===== src/rtl/fwd_hazard_unit_if.sv =====
// Decode-side bundle for fwd_hazard_unit: bypass stages, read ports, issue request and results.
// Stats outputs exist only when FWD_STATS_EN is defined.
interface fwd_hazard_unit_if #(
  parameter int NRD   = 2,
  parameter int NSTG  = 2,
  parameter int XLEN  = 32,
  parameter int RBITS = 5,
  parameter int LAT_W = 3
);
  localparam int SW   = 1 + XLEN + RBITS;
  localparam int NREG = 2 ** RBITS;

  logic [NSTG*SW-1:0]    stg_bus;
  logic [NSTG-1:0]       stg_dvalid;
  logic [NRD*RBITS-1:0]  rs_addr;
  logic [NRD-1:0]        rs_used;
  logic [NRD*XLEN-1:0]   rf_data;
  logic                  issue_valid;
  logic                  issue_wen;
  logic [RBITS-1:0]      issue_rd;
  logic [LAT_W-1:0]      issue_lat;
  logic                  flush;
  logic [NRD*XLEN-1:0]   fwd_data;
  logic                  stall;
  logic                  issue_ack;
  logic [NREG-1:0]       sb_busy;
`ifdef FWD_STATS_EN
  logic [31:0]           stat_stall;
  logic [31:0]           stat_fwd;
`endif

  modport master (
    output stg_bus, stg_dvalid, rs_addr, rs_used, rf_data,
    output issue_valid, issue_wen, issue_rd, issue_lat, flush,
`ifdef FWD_STATS_EN
    input  stat_stall, stat_fwd,
`endif
    input  fwd_data, stall, issue_ack, sb_busy
  );

  modport slave (
    input  stg_bus, stg_dvalid, rs_addr, rs_used, rf_data,
    input  issue_valid, issue_wen, issue_rd, issue_lat, flush,
`ifdef FWD_STATS_EN
    output stat_stall, stat_fwd,
`endif
    output fwd_data, stall, issue_ack, sb_busy
  );
endinterface


===== src/rtl/fwd_hazard_unit.sv =====
// Decode-stage operand forwarding, load-use detection and long-latency scoreboard.
// Define FWD_STATS_EN to add saturating stall/forward cycle counters.
module fwd_hazard_unit #(
  parameter int NRD   = 2,
  parameter int NSTG  = 2,
  parameter int XLEN  = 32,
  parameter int RBITS = 5,
  parameter int LAT_W = 3
) (
  input  logic              clk,
  input  logic              rst_n,
  fwd_hazard_unit_if.slave  hz
);
  localparam int SW   = 1 + XLEN + RBITS;
  localparam int NREG = 2 ** RBITS;

  logic [NRD*XLEN-1:0] fwd_data_w;
  logic [NRD-1:0]      port_stall;
  logic [NREG-1:0]     cnt_nz;
  logic [NREG-1:0]     sb_busy_d;
  logic [NREG-1:0]     sb_busy_q;
  logic                waw;
  logic                stall_w;
  logic                ack_w;
  logic                load_en;
`ifdef FWD_STATS_EN
  logic [NRD-1:0]      port_hit;
`endif

  genvar gi;

  generate
    for (gi = 0; gi < NRD; gi++) begin : g_port
      logic [RBITS-1:0] rs;
      logic [XLEN-1:0]  data;
      logic             hit;
      logic             win_dvalid;

      always_comb begin
        rs         = hz.rs_addr[gi*RBITS +: RBITS];
        data       = hz.rf_data[gi*XLEN +: XLEN];
        hit        = 1'b0;
        win_dvalid = 1'b1;
        // Oldest to youngest, so the youngest matching stage is what remains selected.
        for (int i = NSTG - 1; i >= 0; i--) begin
          if (hz.stg_bus[i*SW + SW - 1] && (hz.stg_bus[i*SW +: RBITS] == rs) && (rs != '0)) begin
            hit        = 1'b1;
            data       = hz.stg_bus[i*SW + RBITS +: XLEN];
            win_dvalid = hz.stg_dvalid[i];
          end
        end
      end

      assign fwd_data_w[gi*XLEN +: XLEN] = data;
      assign port_stall[gi] = hz.rs_used[gi] & ((hit & ~win_dvalid) | cnt_nz[rs]);
`ifdef FWD_STATS_EN
      assign port_hit[gi] = hit;
`endif
    end
  endgenerate

  assign waw     = hz.issue_wen & (hz.issue_rd != '0) & cnt_nz[hz.issue_rd];
  assign stall_w = hz.issue_valid & ((|port_stall) | waw);
  assign ack_w   = hz.issue_valid & ~stall_w & ~hz.flush;
  assign load_en = ack_w & hz.issue_wen & (hz.issue_lat != '0);

  // r0 is never tracked, so its entry is permanently idle.
  assign cnt_nz[0]    = 1'b0;
  assign sb_busy_d[0] = 1'b0;

  generate
    for (gi = 1; gi < NREG; gi++) begin : g_cnt
      logic [LAT_W-1:0] cnt_q;
      logic [LAT_W-1:0] cnt_d;

      always_comb begin
        cnt_d = cnt_q;
        if (cnt_q != '0) begin
          cnt_d = cnt_q - LAT_W'(1);
        end
        if (load_en && (hz.issue_rd == RBITS'(gi))) begin
          cnt_d = hz.issue_lat;
        end
      end

      always_ff @(posedge clk or negedge rst_n) begin
        if (!rst_n) begin
          cnt_q <= '0;
        end else begin
          cnt_q <= cnt_d;
        end
      end

      assign cnt_nz[gi]    = (cnt_q != '0);
      assign sb_busy_d[gi] = (cnt_d != '0);
    end
  endgenerate

  always_ff @(posedge clk or negedge rst_n) begin
    if (!rst_n) begin
      sb_busy_q <= '0;
    end else begin
      sb_busy_q <= sb_busy_d;
    end
  end

  assign hz.fwd_data  = fwd_data_w;
  assign hz.stall     = stall_w;
  assign hz.issue_ack = ack_w;
  assign hz.sb_busy   = sb_busy_q;

`ifdef FWD_STATS_EN
  logic [31:0] stat_stall_q;
  logic [31:0] stat_stall_d;
  logic [31:0] stat_fwd_q;
  logic [31:0] stat_fwd_d;

  always_comb begin
    stat_stall_d = stat_stall_q;
    stat_fwd_d   = stat_fwd_q;
    if (stall_w && (stat_stall_q != 32'hFFFF_FFFF)) begin
      stat_stall_d = stat_stall_q + 32'd1;
    end
    if (!stall_w && (|port_hit) && (stat_fwd_q != 32'hFFFF_FFFF)) begin
      stat_fwd_d = stat_fwd_q + 32'd1;
    end
  end

  always_ff @(posedge clk or negedge rst_n) begin
    if (!rst_n) begin
      stat_stall_q <= '0;
      stat_fwd_q   <= '0;
    end else begin
      stat_stall_q <= stat_stall_d;
      stat_fwd_q   <= stat_fwd_d;
    end
  end

  assign hz.stat_stall = stat_stall_q;
  assign hz.stat_fwd   = stat_fwd_q;
`endif
endmodule


===== src/flat_wrapper.sv =====
// flat-port wrapper written by rule: the top's interface ports become plain ports
module fwd_hazard_unit_flat 
#(
  parameter int NRD   = 2,
  parameter int NSTG  = 2,
  parameter int XLEN  = 32,
  parameter int RBITS = 5,
  parameter int LAT_W = 3
)
  (clk, rst_n, hz_stg_bus, hz_stg_dvalid, hz_rs_addr, hz_rs_used, hz_rf_data, hz_issue_valid, hz_issue_wen, hz_issue_rd, hz_issue_lat, hz_flush, hz_fwd_data, hz_stall, hz_issue_ack, hz_sb_busy);
  fwd_hazard_unit_if #(.NRD(NRD), .NSTG(NSTG), .XLEN(XLEN), .RBITS(RBITS), .LAT_W(LAT_W)) hz_i ();
  input  logic clk;
  input  logic rst_n;
  input wire logic [$bits(hz_i.stg_bus)-1:0] hz_stg_bus;
  input wire logic [$bits(hz_i.stg_dvalid)-1:0] hz_stg_dvalid;
  input wire logic [$bits(hz_i.rs_addr)-1:0] hz_rs_addr;
  input wire logic [$bits(hz_i.rs_used)-1:0] hz_rs_used;
  input wire logic [$bits(hz_i.rf_data)-1:0] hz_rf_data;
  input wire logic [$bits(hz_i.issue_valid)-1:0] hz_issue_valid;
  input wire logic [$bits(hz_i.issue_wen)-1:0] hz_issue_wen;
  input wire logic [$bits(hz_i.issue_rd)-1:0] hz_issue_rd;
  input wire logic [$bits(hz_i.issue_lat)-1:0] hz_issue_lat;
  input wire logic [$bits(hz_i.flush)-1:0] hz_flush;
  output wire logic [$bits(hz_i.fwd_data)-1:0] hz_fwd_data;
  output wire logic [$bits(hz_i.stall)-1:0] hz_stall;
  output wire logic [$bits(hz_i.issue_ack)-1:0] hz_issue_ack;
  output wire logic [$bits(hz_i.sb_busy)-1:0] hz_sb_busy;
  assign hz_i.stg_bus = hz_stg_bus;
  assign hz_i.stg_dvalid = hz_stg_dvalid;
  assign hz_i.rs_addr = hz_rs_addr;
  assign hz_i.rs_used = hz_rs_used;
  assign hz_i.rf_data = hz_rf_data;
  assign hz_i.issue_valid = hz_issue_valid;
  assign hz_i.issue_wen = hz_issue_wen;
  assign hz_i.issue_rd = hz_issue_rd;
  assign hz_i.issue_lat = hz_issue_lat;
  assign hz_i.flush = hz_flush;
  assign hz_fwd_data = hz_i.fwd_data;
  assign hz_stall = hz_i.stall;
  assign hz_issue_ack = hz_i.issue_ack;
  assign hz_sb_busy = hz_i.sb_busy;
  fwd_hazard_unit #(.NRD(NRD), .NSTG(NSTG), .XLEN(XLEN), .RBITS(RBITS), .LAT_W(LAT_W)) u_core (.clk(clk), .rst_n(rst_n), .hz(hz_i));
endmodule

===== config.mk =====
export PLATFORM = asap7
export DESIGN_NAME = fwd_hazard_unit_flat
export DESIGN_NICKNAME = d
export VERILOG_FILES = /design/src/rtl/fwd_hazard_unit_if.sv /design/src/rtl/fwd_hazard_unit.sv /design/src/flat_wrapper.sv
export SDC_FILE = /design/constraint.sdc
export NUM_CORES = 1
export LEC_CHECK = 0
export BUFFER_PORTS_ARGS = -buffer_cell BUFx2_ASAP7_75t_R
export CORE_MARGIN = 1.5
export CORE_UTILIZATION = 35
export CORNER = TC
export CTS_BUF_LIST = BUFx2_ASAP7_75t_R
export DETAILED_ROUTE_END_ITERATION = 7
export PLACE_DENSITY = 0.58
export SYNTH_ARGS = -nofsm -noshare
export SYNTH_HDL_FRONTEND = slang
export SYNTH_SLANG_ARGS = --single-unit

===== constraint.sdc =====
# times in ps, capacitances in fF
create_clock -name clk -period 520 [get_ports clk]
set_input_delay 52 -clock clk [delete_from_list [all_inputs] [get_ports clk]]
set_output_delay 52 -clock clk [all_outputs]
set_load 0.5 [all_outputs]

==> results of run 1 <==
==> flip-flops by register name (all words and copies together) (netlist names) <==
register	flops
u_core.g_cnt.cnt_q	93
u_core.hz.sb_busy	31
==> where the power goes <==
group	switching [uW]	total [uW]	internal, uW
clock	117	163	45.5
sequential	17.3	192	174
combinational	111	209	97.3
==> cell type report <==
cell class / count / area (um^2)
clock buffers: 17 / 1.239
clock inverters: 15 / 1.414
multi-input cells: 809 / 79.93
inverters: 107 / 4.695
flip-flops and latches: 124 / 47.01
fillers: 2183 / 224.1
repair buffers: 298 / 22.53
tie cells: 125 / 5.468
well taps: 146 / 4.257
==> cell families after synthesis <==
logic type	count (synthesis)
and+or+nand+nor	438
other	2
AOI/OAI and AO/OA	355
xor gates and xnor gates	16
DFF	124
buffers and inverters	186
==> repair_timing <==
action / CTS / global route
hold endpoints to repair: 6 / 0
gates cloned: 0 / 0
hold buffers: 1 / 0
endpoints found under the setup margin: 2 / 1
pin swaps: 1 / 1
setup buffers: 2 / 12
==> stage by stage <==
stage | hold slack [ps] | setup WS (ps) | cell area, um^2 | total power (uW) | instances
4_1_cts | 13.91 | 2.338 | 165.4 | 563.2 | 1629
2_1_floorplan | 30.84 | 124.7 | 143.1 | 334.0 | 1244
3_3_place_gp | 75.03 | 50.09 | 162.5 | 401.9 | 1594
5_1_grt | 6.746 | 0.3666 | 166.5 | 584.5 | 1641
6_report | 9.421 | 17.95 | 166.5 | 562.9 | 1641
3_5_place_dp | 75.99 | 43.84 | 162.5 | 402.5 | 1594
==> worst max-delay path, cell delays in order (launching register included) <==
cell and delay, ps:
DFFASRHQNx1 89, AND3x1 47, AOI211x1 24, OR4x1 40
AND5x1 25, AO22x1 29, AOI22x1 22, BUFx6f 29
AND4x1 35, BUFx2 20
==> cells in the final DEF (no fill, tap or decap), types with 4 or more instances in the layout <==
master	Yosys	final
OA211x2	14	14
AND3x1	131	131
INVx1	106	106
BUFx3	16	31
DFFASRHQNx1	124	124
AO21x2	9	9
TIEHIx1	1	124
OR3x1	19	19
AND4x1	36	36
AND2x2	113	113
INVx3	0	5
BUFx2	63	280
OAI21x1	30	30
OR4x1	14	14
AND5x1	15	15
AOI211x1	4	4
NAND3x1	4	4
OR2x2	21	21
INVx2	1	4
XNOR2x2	16	16
AO21x1	215	215
AOI21x1	16	16
AO221x1	5	5
INVx4	0	4
NAND2x1	60	60
AO32x1	36	36
AO31x2	7	7
NOR2x1	17	17
==> routing by layer <==
layer  vias up  global-route usage
M7           -                   0
M6           0                   0
M5           4             0.02377
M4         115             0.04214
M3         993              0.1778
M2        6811              0.2425
M1        4582                   -
==> worst max-delay path by stage <==
stage | slack (ps) | from | cells after the start | end
after floorplan | 125 | hz_rs_addr[1] | 9 | hz_issue_ack
after global placement | 50 | hz_rs_addr[6] | 9 | u_core.g_cnt[11].cnt_q[0]
after detailed placement | 44 | hz_rs_addr[6] | 9 | u_core.g_cnt[11].cnt_q[2]
after CTS | 2 | u_core.g_cnt[1].cnt_q[1] | 8 | hz_issue_ack
after global routing | 0.4 | u_core.g_cnt[17].cnt_q[2] | 9 | hz_issue_ack
final | 18 | u_core.g_cnt[17].cnt_q[2] | 9 | hz_issue_ack
==> results.tsv, run 1 <==
metric	value	unit
status	complete, no violations	
fraction of layout cells with a size suffix above 1	0.3518	
final slew viol count	0	
Ant. Diodes	0	
R2R Path End	u_core.g_cnt[5].cnt_q[2]	
number of global-route vias before repair	10760	
Cell Area, Synth	137.7	um^2
PD cells	3380	nW/um^2
first-pass GRT wire length	6525	um
asr flop ratio synth	1.000	
reg2reg setup slack	72	ps
final cycle utilization of the critical path	0.9655	
cell taking the most area after synthesis	DFFASRHQNx1	
Synth top area share	0.3413	
Min-Delay Path Class	in -> async	
FMAX	1992	MHz
GRT overflow	0	
largest family of logic cells by synthesized area	simple AND/OR/NAND/NOR gates	
final setup violation count	0	
Worst setup EP type	primary output	
drt wl/cell	2.736	um
Final nets	1649	
Crit path arrival time	450	ps
max_cap viols	0	
initial core utilization	0.3525	
Die H	22.84	um
Fin. Hold Viols	0	
Rel. slew slack	0.2763	
initial DRC count	252	
reg-to-reg critical path startpoint	u_core.g_cnt[17].cnt_q[2]	
setup TNS	0	ps
routability cong.	0.5798	
M4 WL post-DR	598	um
Core Rows	73	
DRT antenna net count	0	
simple-gate area share of the yosys netlist	0.2936	
minimum clock period	502.0	ps
M3 WL post-DR	1975	um
kind of critical path	reg -> out	
count of cell types in the netlist	41	
CTS buffer count	17	
die width	22.84	um
GRT Total Usage	0.09882	
M2 WL	1775	um
synthesized area per cell	0.1228	um^2
TritonCTS clock tree	built	
Yosys warnings	1	
DP HPWL	3383	um
CTS resizes	0	
DIE AREA	521.4	um^2
synth cell count leaders	AO21x1 (215), AND3x1 (131), DFFASRHQNx1 (124)	
H-tree depth	4	
Via-to-Cell Ratio	7.620	
Max VDD drop	1.365	mV
pin count of the biggest net entering global routing	70	
Initial DRT Pass Iterations	4	
Compound-Gate Fraction of Synth Area	0.2682	
top post-synthesis cells by area	DFFASRHQNx1 (34%), AO21x1 (14%), AND3x1 (8.3%)	
count leader, synth	AO21x1	
area share of fa/ha/maj cells after synthesis	0	
Mapped Cells	1121	
leakage	0.1359	uW
core footprint	390.6	um^2
CP required	468	ps
Root Buffer	BUFx2	
Post-synth top flop	DFFASRHQNx1	
routed vias	12510	
Max Buffers Root-to-Sink	2	
Skew-Pair Late Insertion Delay	88	ps
DRC viols	0	
clk sinks	124	
register area share after synthesis	0.3413	
CP startpoint kind	flip-flop	
Worst-Margin Slew	231.6	ps
I/O Buffers	263	
Fin Clk Skew	8.363	ps
I/O pin cnt	265	
RSZ-0062 raised after global routing	false	
clock transition at the registers of the reported paths	36	ps
final core occ	0.4263	
XOR/XNOR Fraction of Synth Area	0.01863	
r2r worst-path depth	9	
crit path max fanout	17	
Area Growth Syn to Fin	20.93	%
Yosys reg bits	124	
Post-Route WL	4489	um
Note: power is estimated with default switching activity, not from simulation.
==> inputs of run 2 (changes only) <==
CORE_ASPECT_RATIO = 1.2   (was unset)
GPL_ROUTABILITY_DRIVEN = 0   (was unset)
clock period = 617 ps   (was 520 ps; I/O delays follow)
==> run 2 against run 1 <==
Effect of this change:
- clock skew increased by 0.60 ps
- clock power decreased by 20%
- sequential share of layout area increased by 0.29 points
==> results.tsv, run 2 (synthesis results as in run 1) <==
metric	value	unit	change
status	complete, no violations		
minimum clock period	557.9	ps	
final slew viol count	0		unchanged
Multi-input gate area	79.93	um^2	unchanged
hold slack	14.47	ps	+5.053 ps
pin count of the biggest net entering global routing	101		+44%
initial DRC count	293		+16%
Final Non-Filler Cells	1638		-0.18%
WP buf/inv	1		-1
routed vias	12580		+0.58%
CP delay by family, top	compound AO/OA/AOI/OAI gates		
clock power share	0.280		-0.009
Die H	24.73	um	+8.3%
DP HPWL	3313	um	-2.1%
clk sinks	124		unchanged
I/O Buffers	263		unchanged
GRT Total Usage	0.09952		+0.0007068
switching power of the nets	200.8	uW	-18%
Core Rows	80		+9.6%
Largest register FFs	93		unchanged
worst stage delay on the critical path	78	ps	-11 ps
first-pass GRT wire length	6606	um	+1.2%
R2R Path End	u_core.g_cnt[11].cnt_q[2]		
reg-to-reg critical path startpoint	u_core.g_cnt[1].cnt_q[1]		
CTS resizes	0		unchanged
final core occ	0.4218		-0.004509
Fin Clk Skew	8.961	ps	+0.5981 ps
Crit path arrival time	496	ps	+46 ps
Max VDD drop	0.9625	mV	-29%
FMAX	1792	MHz	
Rel. slew slack	0.05751		-0.2188
max_cap viols	0		unchanged
Ant. Diodes	0		unchanged
CP startpoint kind	flip-flop		
CP cell instances	AND3x1 -> AOI211x1 -> OA21x2 -> OR5x1 -> OA211x2 -> OAI21x1 -> AND4x1 -> BUFx2		
Initial DRT Pass Iterations	4		unchanged
Post-Route WL	4454	um	-0.78%
initial core utilization	0.3524		about the same
TritonCTS clock tree	built		
DRT antenna net count	0		unchanged
DRC viols	0		unchanged
CP required	555	ps	+87 ps
setup TNS	0	ps	unchanged
Worst-Margin Slew	301.6	ps	+70.03 ps
CP max-delay cell	DFFASRHQNx1		
number of global-route vias before repair	10870		+1.1%
I/O pin cnt	265		unchanged
r2r worst-path depth	8		-1
placed inst area	162.3	um^2	-0.13%
Switching Fraction	0.4320		-0.004176
FF+latch area	47.01	um^2	unchanged
Area Growth Syn to Fin	19.69	%	
Via-to-Cell Ratio	7.678		+0.76%
Root Buffer	BUFx2		
final setup violation count	0		unchanged
fraction of layout cells with a size suffix above 1	0.3444		-0.007455
top register by number of flip-flops	u_core.g_cnt.cnt_q		
Fillers	2126		-2.6%
crit path max fanout	20		+3
CTS buffer count	17		unchanged
# placed instances	1603		+0.56%
Min-Delay Path Class	in -> async		
PD cells	2820	nW/um^2	-17%
P_int	263.8	uW	-17%
kind of critical path	reg -> out		
most frequent cells in the layout	BUFx2 (283), AO21x1 (215), AND3x1 (131)		
RSZ-0062 raised after global routing	false		
reg2reg setup slack	117	ps	+45 ps
Max Buffers Root-to-Sink	2		unchanged
Fin. Hold Viols	0		unchanged
combinational power share	0.373		+0.002
Sequential Power Share	0.348		+0.007
final cycle utilization of the critical path	0.9042		
DIE AREA	521.9	um^2	about the same
clock transition at the registers of the reported paths	37	ps	about the same
Final nets	1632		-1.0%
die width	21.11	um	-7.6%
drt wl/cell	2.719	um	-0.60%
GRT overflow	0		unchanged
commonest non-fill, non-tap cell in the layout	BUFx2		
Worst setup EP type	primary output		
Skew-Pair Late Insertion Delay	88	ps	about the same
core footprint	390.7	um^2	about the same
H-tree depth	4		unchanged
leakage	0.1322	uW	-2.7%
Finished Cell Area	164.8	um^2	-1.0%
-- run 2: power by group through the flow --
| stage | sequential [uW] | clock [uW] | combinational, uW |
|---|---|---|---|
| after floorplan | 165 | 0 | 117 |
| after global placement | 166 | 0 | 171 |
| after detailed placement | 167 | 0 | 172 |
| after CTS | 161 | 132 | 172 |
| after global routing | 162 | 140 | 181 |
| final | 162 | 130 | 173 |
-- run 2: worst max-delay path by stage --
stage / from / endpoint / slack, ps / cells after the start
6_report: u_core.g_cnt[1].cnt_q[1] / hz_issue_ack / 59 / 8
5_1_grt: u_core.g_cnt[1].cnt_q[1] / hz_issue_ack / 34 / 8
4_1_cts: u_core.g_cnt[1].cnt_q[1] / hz_issue_ack / 58 / 8
3_5_place_dp: hz_rs_addr[6] / u_core.g_cnt[11].cnt_q[2] / 100 / 9
3_3_place_gp: hz_rs_addr[5] / u_core.g_cnt[11].cnt_q[0] / 104 / 9
2_1_floorplan: hz_rs_addr[1] / hz_issue_ack / 202 / 9
-- run 2: stage by stage --
stage	total power [uW]	setup slack (ps)
final	464.8	59.10
after detailed placement	338.2	99.92
after floorplan	281.5	202.3
after CTS	465.8	57.58
after global placement	337.5	104.1
after global routing	483.7	33.78
-- run 2: final cells by class --
class	instances	area share
multi-input combinational	809	0.4849
tie	125	0.03317
clock buffer	18	0.007961
inverter	107	0.02848
timing repair buffer	281	0.1261
clock inverter	14	0.005927
tap	160	0.02831
sequential	124	0.2852
-- run 2: what timing repair did --
action                    in CTS  in global routing
hold buffers                   2                  1
hold endpoints to repair      24                 10
setup buffers                  0                  0
-- run 2: per-layer routing --
metal / global-route usage / vias to the layer above / routed length, um
M1: - / 4548 / -
M2: 0.2358 / 7029 / 1707
M3: 0.1926 / 937 / 2090
M4: 0.04206 / 63 / 585
M5: 0.01631 / 0 / 70
M6: 0 / 0 / 0
M7: 0 / - / 0
-- run 2: tightest hold or removal path, cell delays in order --
cell    delay (ps)
BUFx2           13
BUFx2           16
BUFx3           16
BUFx6f          37
